This run uses the IHP SG13G2 PDK with a modified .lib file. The gates' delay, capacitance and power values were changed, so the results differ from those of the original IHP SG13G2. The other PDK files (.lef, .gds, wire RC) are unchanged.

===== src/rtl/rx_cmd_decoder.sv =====
// rtl/rx_cmd_decoder.sv - command frame parser driving register-file accesses and read-data return
// Frames: {WR_CMD, addr, data} writes, {RD_CMD, addr} reads and returns data on the tx handshake.
module rx_cmd_decoder #(
  parameter int                    DATA_WIDTH = 8,
  parameter int                    ADDR_WIDTH = 4,
  parameter logic [DATA_WIDTH-1:0] WR_CMD     = 8'hAA,
  parameter logic [DATA_WIDTH-1:0] RD_CMD     = 8'hBB,
  parameter int                    RD_TIMEOUT = 15
) (
  input  logic                  CLK,
  input  logic                  RST,
  input  logic [DATA_WIDTH-1:0] rx_data,
  input  logic                  rx_valid,
  output logic [ADDR_WIDTH-1:0] rf_addr,
  output logic [DATA_WIDTH-1:0] rf_wr_data,
  output logic                  rf_wr_en,
  output logic                  rf_rd_en,
  input  logic [DATA_WIDTH-1:0] rf_rd_data,
  input  logic                  rf_rd_valid,
  output logic [DATA_WIDTH-1:0] tx_data,
  output logic                  tx_valid,
  input  logic                  tx_busy,
  output logic                  cmd_err,
  output logic                  rx_overrun
);

  typedef enum logic [2:0] {
    IDLE    = 3'd0,
    WR_ADDR = 3'd1,
    WR_DATA = 3'd2,
    RD_ADDR = 3'd3,
    RD_WAIT = 3'd4,
    TX_WAIT = 3'd5
  } state_t;

  localparam int              CW      = $clog2(RD_TIMEOUT + 1);
  // Last counter value still inside the wait window; the cycle spent there is the final one allowed.
  localparam logic [CW-1:0]   TO_LAST = CW'(RD_TIMEOUT - 1);

  state_t                  state_q, state_d;
  logic [CW-1:0]           cnt_q, cnt_d;
  logic [ADDR_WIDTH-1:0]   addr_q, addr_d;
  logic [DATA_WIDTH-1:0]   wr_data_q, wr_data_d;
  logic                    wr_en_q, wr_en_d;
  logic                    rd_en_q, rd_en_d;
  logic [DATA_WIDTH-1:0]   tx_data_q, tx_data_d;
  logic                    tx_valid_q, tx_valid_d;
  logic                    err_q, err_d;
  logic                    ovr_q, ovr_d;
  logic                    addr_bad;

  assign addr_bad = (rx_data[DATA_WIDTH-1:ADDR_WIDTH] != '0);

  always_ff @(posedge CLK or posedge RST) begin
    if (RST) begin
      state_q    <= IDLE;
      cnt_q      <= '0;
      addr_q     <= '0;
      wr_data_q  <= '0;
      wr_en_q    <= 1'b0;
      rd_en_q    <= 1'b0;
      tx_data_q  <= '0;
      tx_valid_q <= 1'b0;
      err_q      <= 1'b0;
      ovr_q      <= 1'b0;
    end else begin
      state_q    <= state_d;
      cnt_q      <= cnt_d;
      addr_q     <= addr_d;
      wr_data_q  <= wr_data_d;
      wr_en_q    <= wr_en_d;
      rd_en_q    <= rd_en_d;
      tx_data_q  <= tx_data_d;
      tx_valid_q <= tx_valid_d;
      err_q      <= err_d;
      ovr_q      <= ovr_d;
    end
  end

  always_comb begin
    state_d    = state_q;
    cnt_d      = '0;
    addr_d     = addr_q;
    wr_data_d  = wr_data_q;
    wr_en_d    = 1'b0;
    rd_en_d    = 1'b0;
    tx_data_d  = tx_data_q;
    tx_valid_d = tx_valid_q;
    err_d      = 1'b0;
    ovr_d      = 1'b0;

    case (state_q)
      IDLE: begin
        if (rx_valid) begin
          if (rx_data == WR_CMD)      state_d = WR_ADDR;
          else if (rx_data == RD_CMD) state_d = RD_ADDR;
          else                        err_d   = 1'b1;
        end
      end
      WR_ADDR, RD_ADDR: begin
        if (rx_valid) begin
          if (addr_bad) begin
            err_d   = 1'b1;
            state_d = IDLE;
          end else begin
            addr_d = rx_data[ADDR_WIDTH-1:0];
            if (state_q == WR_ADDR) begin
              state_d = WR_DATA;
            end else begin
              rd_en_d = 1'b1;
              state_d = RD_WAIT;
            end
          end
        end
      end
      WR_DATA: begin
        if (rx_valid) begin
          wr_data_d = rx_data;
          wr_en_d   = 1'b1;
          state_d   = IDLE;
        end
      end
      RD_WAIT: begin
        ovr_d = rx_valid;
        // Read data arriving on the last allowed cycle wins over the timeout.
        if (rf_rd_valid) begin
          tx_data_d  = rf_rd_data;
          tx_valid_d = 1'b1;
          state_d    = TX_WAIT;
        end else if (cnt_q == TO_LAST) begin
          err_d   = 1'b1;
          state_d = IDLE;
        end else begin
          cnt_d = cnt_q + CW'(1);
        end
      end
      TX_WAIT: begin
        ovr_d = rx_valid;
        if (!tx_busy) begin
          tx_valid_d = 1'b0;
          state_d    = IDLE;
        end
      end
      default: state_d = IDLE;
    endcase
  end

  assign rf_addr    = addr_q;
  assign rf_wr_data = wr_data_q;
  assign rf_wr_en   = wr_en_q;
  assign rf_rd_en   = rd_en_q;
  assign tx_data    = tx_data_q;
  assign tx_valid   = tx_valid_q;
  assign cmd_err    = err_q;
  assign rx_overrun = ovr_q;

endmodule

===== config.mk =====
export PLATFORM = ihp-sg13g2
export DESIGN_NAME = rx_cmd_decoder
export DESIGN_NICKNAME = d
export VERILOG_FILES = /design/src/rtl/rx_cmd_decoder.sv
export SDC_FILE = /design/constraint.sdc
export NUM_CORES = 1
export LEC_CHECK = 0
export ABC_AREA = 1
export BUFFER_PORTS_ARGS = -buffer_cell sg13g2_buf_2
export CAP_MARGIN = 25
export CORE_AREA = 20 20 102 105
export DETAILED_ROUTE_END_ITERATION = 7
export DIE_AREA = 0 0 122 125
export LIB_FILES = /design/modified/sg13g2_stdcell_typ_1p20V_25C.lib
export PLACE_DENSITY = 0.68
export SLEW_MARGIN = 15
export SYNTH_ARGS = -nofsm -noshare
export SYNTH_HDL_FRONTEND = slang
export SYNTH_SLANG_ARGS = --single-unit

===== constraint.sdc =====
create_clock -name CLK -period 1 [get_ports CLK]
set_input_delay 0.05 -clock CLK [delete_from_list [all_inputs] [get_ports CLK]]
set_output_delay 0.05 -clock CLK [all_outputs]
set_load 0.01 [all_outputs]

===== ihp-sg13g2_excerpts/config.mk =====
# Some lines of ihp-sg13g2/config.mk
# The design's config.mk overrides what is set with ?=.
export DONT_USE_CELLS += \
sg13g2_lgcp_1 \
sg13g2_sighold \
sg13g2_slgcp_1 \
sg13g2_dfrbp_2
export IO_PLACER_V ?= Metal2
export IO_PLACER_H ?= Metal3
export MIN_ROUTING_LAYER    ?= Metal2
export MAX_ROUTING_LAYER    ?= Metal5

===== ihp-sg13g2_excerpts/tech.lef =====
# Some lines of ihp-sg13g2/lef/sg13g2_tech.lef
LAYER Metal1
  TYPE ROUTING ;
  DIRECTION HORIZONTAL ;
  PITCH 0.42 ;
  WIDTH 0.16 ;
END Metal1
LAYER Metal2
  TYPE ROUTING ;
  DIRECTION VERTICAL ;
  PITCH 0.48 ;
  WIDTH 0.20 ;
END Metal2
LAYER Metal3
  TYPE ROUTING ;
  DIRECTION HORIZONTAL ;
  PITCH 0.42 ;
  WIDTH 0.20 ;
END Metal3
LAYER Metal4
  TYPE ROUTING ;
  DIRECTION VERTICAL ;
  PITCH 0.48 ;
  WIDTH 0.20 ;
END Metal4
LAYER Metal5
  TYPE ROUTING ;
  DIRECTION HORIZONTAL ;
  PITCH 0.42 ;
  WIDTH 0.20 ;
END Metal5
# Some lines of ihp-sg13g2/lef/sg13g2_stdcell.lef
SITE CoreSite
  CLASS CORE ;
  SIZE 0.48 BY 3.78 ;
END CoreSite

===== ihp-sg13g2_excerpts/setRC.tcl =====
# Some lines of ihp-sg13g2/setRC.tcl
# kohm/um and pF/um, for estimates until the routed wires are extracted.
set_layer_rc -layer Metal2 -resistance 2.53519E-03 -capacitance 1.69121E-04
set_layer_rc -layer Metal3 -resistance 1.54329E-03 -capacitance 1.82832E-04
set_layer_rc -layer Metal4 -resistance 6.31424E-04 -capacitance 1.66454E-04
set_layer_rc -layer Metal5 -resistance 6.84051E-04 -capacitance 8.57431E-05
set_wire_rc -signal -resistance 2.07259E-03 -capacitance 1.73072E-04
set_wire_rc -clock -resistance 2.48603E-03 -capacitance 1.44812E-04

===== ihp-sg13g2_excerpts/modified/cells.lib =====
/* Modified .lib (not the original IHP SG13G2 values) */
/* An excerpt, not the whole library; the values are the modified ones that the flow read. Cells:
   for some kinds of gate, the type with the most instances after synthesis. Some cells of the worst
   setup path after synthesis are included. Some of that path's arcs have their delay table, with
   only the index points near the path's slews and loads. Of an arc's conditions, only those that
   set its delay on the path are kept. Further tables are examples, with their first few index
   points only. Other cells, attributes and tables are omitted. */
/* /design/modified/sg13g2_stdcell_typ_1p20V_25C.lib (modified) */
library (sg13g2_stdcell_typ_1p20V_25C) {
  delay_model : table_lookup;
  capacitive_load_unit (1,pf);
  leakage_power_unit : "1pW";
  time_unit : "1ns";
  voltage_unit : "1V";
  nom_voltage : 1.2;
  power_lut_template (POWER_7x7ds1) {
    variable_1 : input_transition_time;
    variable_2 : total_output_net_capacitance;
  }
  lu_table_template (TIMING_DELAY_7x7ds1) {
    variable_1 : input_net_transition;
    variable_2 : total_output_net_capacitance;
  }
  power_lut_template (passive_POWER_7x1ds1) {
    variable_1 : input_transition_time;
  }
  cell (sg13g2_a21oi_1) {
    area : 9.072;
    cell_leakage_power : 139.662;
    pin (Y) {
      direction : "output";
      function : "!((A1*A2)+B1)";
      max_capacitance : 0.3;
      timing () {
        related_pin : "A1";
        timing_sense : negative_unate;
        timing_type : combinational;
        cell_rise (TIMING_DELAY_7x7ds1) {
          index_1 ("0.0186, 0.0966, 0.174");
          index_2 ("0.001, 0.0234, 0.039");
          values ( \
            "0.0464411, 0.176916, 0.266049", \
            "0.0719213, 0.20905, 0.298603", \
            "0.0858692, 0.236067, 0.326759" \
          );
        }
      }
    }
    pin (A1) {
      direction : "input";
      capacitance : 0.0029235;
    }
    pin (A2) {
      direction : "input";
      capacitance : 0.00295801;
    }
    pin (B1) {
      direction : "input";
      capacitance : 0.00279194;
    }
  }
  cell (sg13g2_buf_8) {
    area : 23.5872;
    cell_leakage_power : 713.471;
    pin (X) {
      direction : "output";
      function : "A";
      max_capacitance : 2.4;
      timing () {
        related_pin : "A";
        timing_sense : positive_unate;
        timing_type : combinational;
        cell_rise (TIMING_DELAY_7x7ds1) {
          index_1 ("0.0186, 0.0966, 0.174");
          index_2 ("0.001, 0.1872");
          values ( \
            "0.0519595, 0.119701", \
            "0.087121, 0.155956", \
            "0.109997, 0.180658" \
          );
        }
      }
    }
    pin (A) {
      direction : "input";
      capacitance : 0.00625302;
    }
  }
  cell (sg13g2_dfrbpq_1) {
    area : 48.9888;
    cell_leakage_power : 1133.35;
    pin (Q) {
      direction : "output";
      function : "IQ";
      max_capacitance : 0.3;
      timing () {
        related_pin : "CLK";
        timing_sense : non_unate;
        timing_type : rising_edge;
        cell_rise (TIMING_DELAY_7x7ds1) {
          index_1 ("0.0186, 0.0966");
          index_2 ("0.001, 0.0234, 0.039");
          values ( \
            "0.187574, 0.265867, 0.317846", \
            "0.23266, 0.311642, 0.363761" \
          );
        }
      }
    }
    pin (CLK) {
      direction : "input";
      capacitance : 0.00221574;
      internal_power () {
        rise_power (passive_POWER_7x1ds1) {
          index_1 ("0.0186, 0.0966, 0.174");
          values ( \
            "0.00607574, 0.00586328, 0.00587779" \
          );
        }
      }
    }
    pin (D) {
      direction : "input";
      capacitance : 0.0011357;
    }
    pin (RESET_B) {
      direction : "input";
      capacitance : 0.00406933;
    }
    ff (IQ,IQN) {
      clear : "RESET_B'";
      clocked_on : "CLK";
      next_state : "D";
    }
  }
  cell (sg13g2_inv_1) {
    area : 5.4432;
    cell_leakage_power : 127.896;
    pin (Y) {
      direction : "output";
      function : "!(A)";
      max_capacitance : 0.3;
      timing () {
        related_pin : "A";
        timing_sense : negative_unate;
        timing_type : combinational;
        cell_rise (TIMING_DELAY_7x7ds1) {
          index_1 ("0.0186, 0.0966");
          index_2 ("0.001, 0.0234");
          values ( \
            "0.0213873, 0.0882928", \
            "0.0414267, 0.132474" \
          );
        }
      }
    }
    pin (A) {
      direction : "input";
      capacitance : 0.00232263;
    }
  }
  cell (sg13g2_mux2_1) {
    area : 18.144;
    cell_leakage_power : 285.753;
    pin (X) {
      direction : "output";
      function : "(!S*A0)+(S*A1)";
      max_capacitance : 0.3;
      timing () {
        related_pin : "S";
        timing_sense : negative_unate;
        timing_type : combinational;
        when : "(A0 * !A1)";
        cell_fall (TIMING_DELAY_7x7ds1) {
          index_1 ("0.174, 0.3294");
          index_2 ("0.001, 0.0234");
          values ( \
            "0.216458, 0.290251", \
            "0.250636, 0.324535" \
          );
        }
      }
      internal_power () {
        related_pin : "S";
        rise_power (POWER_7x7ds1) {
          index_1 ("0.0186, 0.0966");
          index_2 ("0.001, 0.0234, 0.039");
          values ( \
            "0.00853216, 0.00888993, 0.00891578", \
            "0.0084463, 0.00878593, 0.00884082" \
          );
        }
      }
    }
    pin (A0) {
      direction : "input";
      capacitance : 0.00294738;
    }
    pin (A1) {
      direction : "input";
      capacitance : 0.00305769;
    }
    pin (S) {
      direction : "input";
      capacitance : 0.00535333;
    }
  }
  cell (sg13g2_nand2_1) {
    area : 7.2576;
    cell_leakage_power : 175.49;
    pin (Y) {
      direction : "output";
      function : "!(A*B)";
      max_capacitance : 0.3;
      internal_power () {
        related_pin : "B";
        rise_power (POWER_7x7ds1) {
          index_1 ("0.0186, 0.0966, 0.174");
          index_2 ("0.001, 0.0234");
          values ( \
            "0.00172634, 0.00185691", \
            "0.00159133, 0.00173643", \
            "0.00169429, 0.00168186" \
          );
        }
      }
    }
    pin (A) {
      direction : "input";
      capacitance : 0.00219331;
    }
    pin (B) {
      direction : "input";
      capacitance : 0.00226337;
    }
  }
  cell (sg13g2_nand2_2) {
    area : 10.8864;
    pin (Y) {
      direction : "output";
      function : "!(A*B)";
      max_capacitance : 0.6;
      timing () {
        related_pin : "A";
        timing_sense : negative_unate;
        timing_type : combinational;
        cell_fall (TIMING_DELAY_7x7ds1) {
          index_1 ("0.0186, 0.0966, 0.174");
          index_2 ("0.001, 0.0468");
          values ( \
            "0.0219296, 0.101505", \
            "0.0384447, 0.134209", \
            "0.0477629, 0.162616" \
          );
        }
      }
    }
    pin (A) {
      direction : "input";
      capacitance : 0.00424963;
    }
    pin (B) {
      direction : "input";
      capacitance : 0.00434198;
    }
  }
  cell (sg13g2_nor2_1) {
    area : 7.2576;
    cell_leakage_power : 145.116;
    pin (Y) {
      direction : "output";
      function : "!(A+B)";
      max_capacitance : 0.3;
    }
    pin (A) {
      direction : "input";
      capacitance : 0.00228051;
    }
    pin (B) {
      direction : "input";
      capacitance : 0.00218929;
    }
  }
  cell (sg13g2_nor3_2) {
    area : 16.3296;
    pin (Y) {
      direction : "output";
      function : "!(A+B+C)";
      max_capacitance : 0.6;
      timing () {
        related_pin : "C";
        timing_sense : negative_unate;
        timing_type : combinational;
        cell_rise (TIMING_DELAY_7x7ds1) {
          index_1 ("0.0186, 0.0966, 0.174");
          index_2 ("0.001, 0.0468");
          values ( \
            "0.044909, 0.24592", \
            "0.0674416, 0.274354", \
            "0.0812774, 0.304045" \
          );
        }
      }
    }
    pin (A) {
      direction : "input";
      capacitance : 0.00431977;
    }
    pin (B) {
      direction : "input";
      capacitance : 0.00431385;
    }
    pin (C) {
      direction : "input";
      capacitance : 0.00417889;
    }
  }
  cell (sg13g2_o21ai_1) {
    area : 9.072;
    cell_leakage_power : 208.956;
    pin (Y) {
      direction : "output";
      function : "!((A1+A2)*B1)";
      max_capacitance : 0.3;
      timing () {
        related_pin : "A1";
        timing_sense : negative_unate;
        timing_type : combinational;
        cell_rise (TIMING_DELAY_7x7ds1) {
          index_1 ("0.0186, 0.0966, 0.174");
          index_2 ("0.001, 0.0234");
          values ( \
            "0.0842203, 0.28177", \
            "0.120139, 0.3226", \
            "0.143494, 0.357544" \
          );
        }
      }
    }
    pin (A1) {
      direction : "input";
      capacitance : 0.00266352;
    }
    pin (A2) {
      direction : "input";
      capacitance : 0.00263907;
    }
    pin (B1) {
      direction : "input";
      capacitance : 0.00253561;
    }
  }
}

Results with the modified .lib:
# The excerpt's cells in the synthesized netlist
[synth_cells_by_type] cell_type="dfrbpq_1" n=32 area_um2=1567.6
[synth_cells_by_type] cell_type="nand2_1" n=26 area_um2=188.7
[synth_cells_by_type] cell_type="inv_1" n=19 area_um2=103.4
[synth_cells_by_type] cell_type="nor2_1" n=17 area_um2=123.4
[synth_cells_by_type] cell_type="mux2_1" n=12 area_um2=217.7
[synth_cells_by_type] cell_type="a21oi_1" n=5 area_um2=45.4
[synth_cells_by_type] cell_type="o21ai_1" n=5 area_um2=45.4
[synth_cells_by_type] cell_type="buf_8" n=1 area_um2=23.6
[synth_cells_by_type] cell_type="nor3_2" n=1 area_um2=16.3
[synth_cells_by_type] cell_type="nand2_2" n=1 area_um2=10.9
[synth_cells_by_type] cell_type="types not in the excerpt (9)" n=25 area_um2=241.3
[synth_cells_by_type] cell_type="total" n=144 area_um2=2583.7

# Cell delays on the worst setup path before layout
# Ideal clock, no wire load.
[synth_path_start] path_type="register to register" launch_clk_at_ns=0.0000
[synth_path_arcs] cell_type="dfrbpq_1" pins="CLK->Q" edge_in_out="rise->rise" in_slew_ns=0.0000 load_pF=0.0064 arc_delay_ns=0.1955
[synth_path_arcs] cell_type="buf_8" pins="A->X" edge_in_out="rise->rise" in_slew_ns=0.0453 load_pF=0.0224 arc_delay_ns=0.0718
[synth_path_arcs] cell_type="nand2_2" pins="A->Y" edge_in_out="rise->fall" in_slew_ns=0.0241 load_pF=0.0064 arc_delay_ns=0.0325
[synth_path_arcs] cell_type="nor3_2" pins="C->Y" edge_in_out="fall->rise" in_slew_ns=0.0257 load_pF=0.0320 arc_delay_ns=0.1833
[synth_path_arcs] cell_type="mux2_1" pins="S->X" edge_in_out="rise->fall" in_slew_ns=0.2263 load_pF=0.0011 arc_delay_ns=0.2284
[synth_capture] arrival_ns=0.7116 t_required_ns=0.8525 slack_ns=0.1408

Results with the modified .lib:
==> results.sh <==
export IMPL_crit_fanout=5
export IMPL_final_common_cell="buf_2"
export IMPL_avgSynthCellArea_um2=17.94
export IMPL_slowest_stage="dfrbpq_1"
export IMPL_synth_compound_area_frac=0.03511
export IMPL_arrival_ps=980
export IMPL_synth_cell_type_count=19
export IMPL_die_h_um=125
export IMPL_die_w_um=122
export IMPL_layout_min_cycle_time_ps=932.4
export IMPL_synth_nets=165
export IMPL_clock_path_buffers=2
export IMPL_tritoncts="done"
export IMPL_cts_hold_buffers=0
export IMPL_hold_violations=0
export IMPL_crit_buf_inv=2
export IMPL_grt_max_degree=9
export IMPL_worst_pin_slew_ps=176.4
export IMPL_max_cap_violations=0
export IMPL_antenna_cells=0
export IMPL_end_kind="flip-flop"
export IMPL_wire_per_inst_um=22.62
export IMPL_clock_fmax_mhz=1073
export IMPL_rows=21
export IMPL_synth_area_leaders="dfrbpq_1, mux2_1, nand2_1, nor2_1, inv_1"
export IMPL_dp_cells=197
export IMPL_synth_top_area_frac=0.6067
export IMPL_synth_top_area_cell="dfrbpq_1"
export IMPL_yosysWarningCount=1
export IMPL_hp_class="in -> reg"
export IMPL_grt_setup_unrepaired="true"
export IMPL_nets=230
export IMPL_slowest_delay_ps=260
export IMPL_clk_latency_ps=190
export IMPL_firstDrtPassIters=4
export IMPL_grt_pass1_vias=1159
export IMPL_netlist_instances=144
export IMPL_drt_total_wl_um=4682
export IMPL_gp_congestion=0.4531
export IMPL_cts_max_level=3
export IMPL_p_total_mw=2.550
export IMPL_drive_gt1_frac=0.3092
export IMPL_crit_type="reg -> reg"
export IMPL_critical_path_cell_chain="inv_1, nor2_2, nand3_1, buf_1, mux2_1"
export IMPL_cts_buffers=9
export IMPL_synth_comb_area_leader="simple AND/OR/NAND/NOR gates"
export IMPL_seq_area_frac_synth=0.6067
export IMPL_antenna_found_initial=0
export IMPL_clkTransAtPathRegs_ps=30
export IMPL_drc_errors=0
export IMPL_vdd_drop_max_v=0.003212
export IMPL_cp_required_ps=1050
export IMPL_crit_family="flip-flops"
export IMPL_muxShareOfSynthArea=0.08427
export IMPL_start_util=0.3989
export IMPL_clock_sinks=32
export IMPL_portBuffers=45
export IMPL_synth_seq_cells=32
export IMPL_final_area_um2=3173
export IMPL_ios=46
export IMPL_critPathLaunchType="flip-flop"
export IMPL_synthSimpleGateAreaFrac=0.2121
export IMPL_clockRootBuffer="buf_4"
export IMPL_grt_overflow=0
export IMPL_nWellTaps=0
export IMPL_vias=1114
export IMPL_grt_pass1_wl_um=7228
export IMPL_most_common_layout_cells="buf_2, dfrbpq_1, nand2_1, inv_1, nor2_1"
export IMPL_max_slew_margin_rel=0.9296
export IMPL_leakagePower_nw=401.5
export IMPL_drt_initial_drc_count=62
export IMPL_drv_slew=0
export IMPL_dpl_hpwl_um=3783
export IMPL_postRouteAntennaNets=0
export IMPL_clock_skew_ps=3.614
export IMPL_track_usage=0.04552
export IMPL_status="completed"
export IMPL_powerDensity_nw_per_um2=803.7
export IMPL_vias_per_cell=5.382
export IMPL_fin_crit_sh=0.9324
export IMPL_die_area_um2=15250
export IMPL_dpl_cell_area_um2=3028
export IMPL_coreArea_um2=6477
export IMPL_synth_xor_xnor_area_share=0
export IMPL_syn_area_um2=2584
export IMPL_drv_fanout=0
export IMPL_layout_cells_non_filler=207
export IMPL_setup_viol=0
export IMPL_syn_to_final_growth_pct=22.82
[metal layers]
layer | share of wire | up-vias | GRT usage | routed length (um)
Metal3 | 0.42 | 14 | 0.06755 | 1977
Metal1 | - | 615 | - | -
Metal5 | 0 | - | 0 | 0
Metal2 | 0.57 | 485 | 0.1197 | 2656
Metal4 | 0.010 | 0 | 0 | 48
[repair_timing]
item	4_1_cts	5_1_grt
setup buffers	0	1
gates resized for setup	0	3
setup endpoints to repair	0	9
[final cells by class]
| cell class | count | area, um2 |
|---|---|---|
| multi-input combinational | 89 | 860.0 |
| clock buffer | 9 | 130.6 |
| timing repair buffer | 56 | 491.7 |
| inverter | 21 | 121.6 |
| sequential | 32 | 1569 |
| fill | 390 | 3304 |
[kinds of logic (layout without fill, tap and decap cells)]
| logic type | after synthesis | count (layout) |
|---|---|---|
| buf+inv | 23 | 86 |
| flops | 32 | 32 |
| compound gates | 10 | 10 |
| simple gates | 67 | 67 |
| mux | 12 | 12 |
[state kept, by name, indices dropped and copies added, names as in the netlist]
name	flops
rf_wr_data	8
tx_data	8
cnt_q	4
rf_addr	4
state_q	3
cmd_err	1
rf_rd_en	1
rf_wr_en	1
rx_overrun	1
tx_valid	1
[stage by stage]
stage	setup TNS [ps]	setup slack, ps	hold WS, ps	util
finish	0	67.63	22.55	0.4899
global route	-5.485	-5.485	7.319	0.4899
CTS	0	44.20	15.18	0.4877
detailed placement	0	61.18	216.6	0.4675
global placement	0	63.30	216.6	0.4675
floorplan	0	140.8	139.5	-
[synthesized netlist by cell type]
cell      count
nor2_1       17
nor3_2        1
a21oi_1       5
buf_8         1
nor3_1        4
nand2_2       1
o21ai_1       5
inv_1        19
mux2_1       12
nor4_1        1
nand4_1       2
inv_2         1
nand2b_1      2
nand3_1      11
buf_4         1
inv_4         1
nor2_2        2
dfrbpq_1     32
nand2_1      26
[worst reg2reg max path: cells and delay by family, from the launching register on]
family / cells / stage delay (ps)
flops: 1 / 260
buf+inv: 2 / 220
simple gates: 2 / 140
mux: 1 / 170
[worst paths after layout]
kind	start	to	slack (ps)	cells after the start
min in group asynchronous	RST	rf_rd_en$_DFF_PP0_	200	2
max in group asynchronous	RST	state_q[1]$_DFFE_PP0P_	550	3
worst max register to register	state_q[2]$_DFFE_PP0P_	tx_data[0]$_DFFE_PP0P_	70	5
worst min register to register	rf_wr_data[2]$_DFFE_PP0P_	rf_wr_data[2]$_DFFE_PP0P_	320	2
worst max-delay path	state_q[2]$_DFFE_PP0P_	tx_data[0]$_DFFE_PP0P_	70	5
worst min-delay path	rx_valid	rf_rd_en$_DFF_PP0_	20	3
[where the power goes]
group | total, mW | internal (mW) | switching (mW)
Combinational | 0.702 | 0.328 | 0.374
Clock | 0.477 | 0.239 | 0.237
Sequential | 1.37 | 1.25 | 0.116
Total | 2.55 | 1.82 | 0.728
No activity file was read; power rests on OpenSTA's default activity.
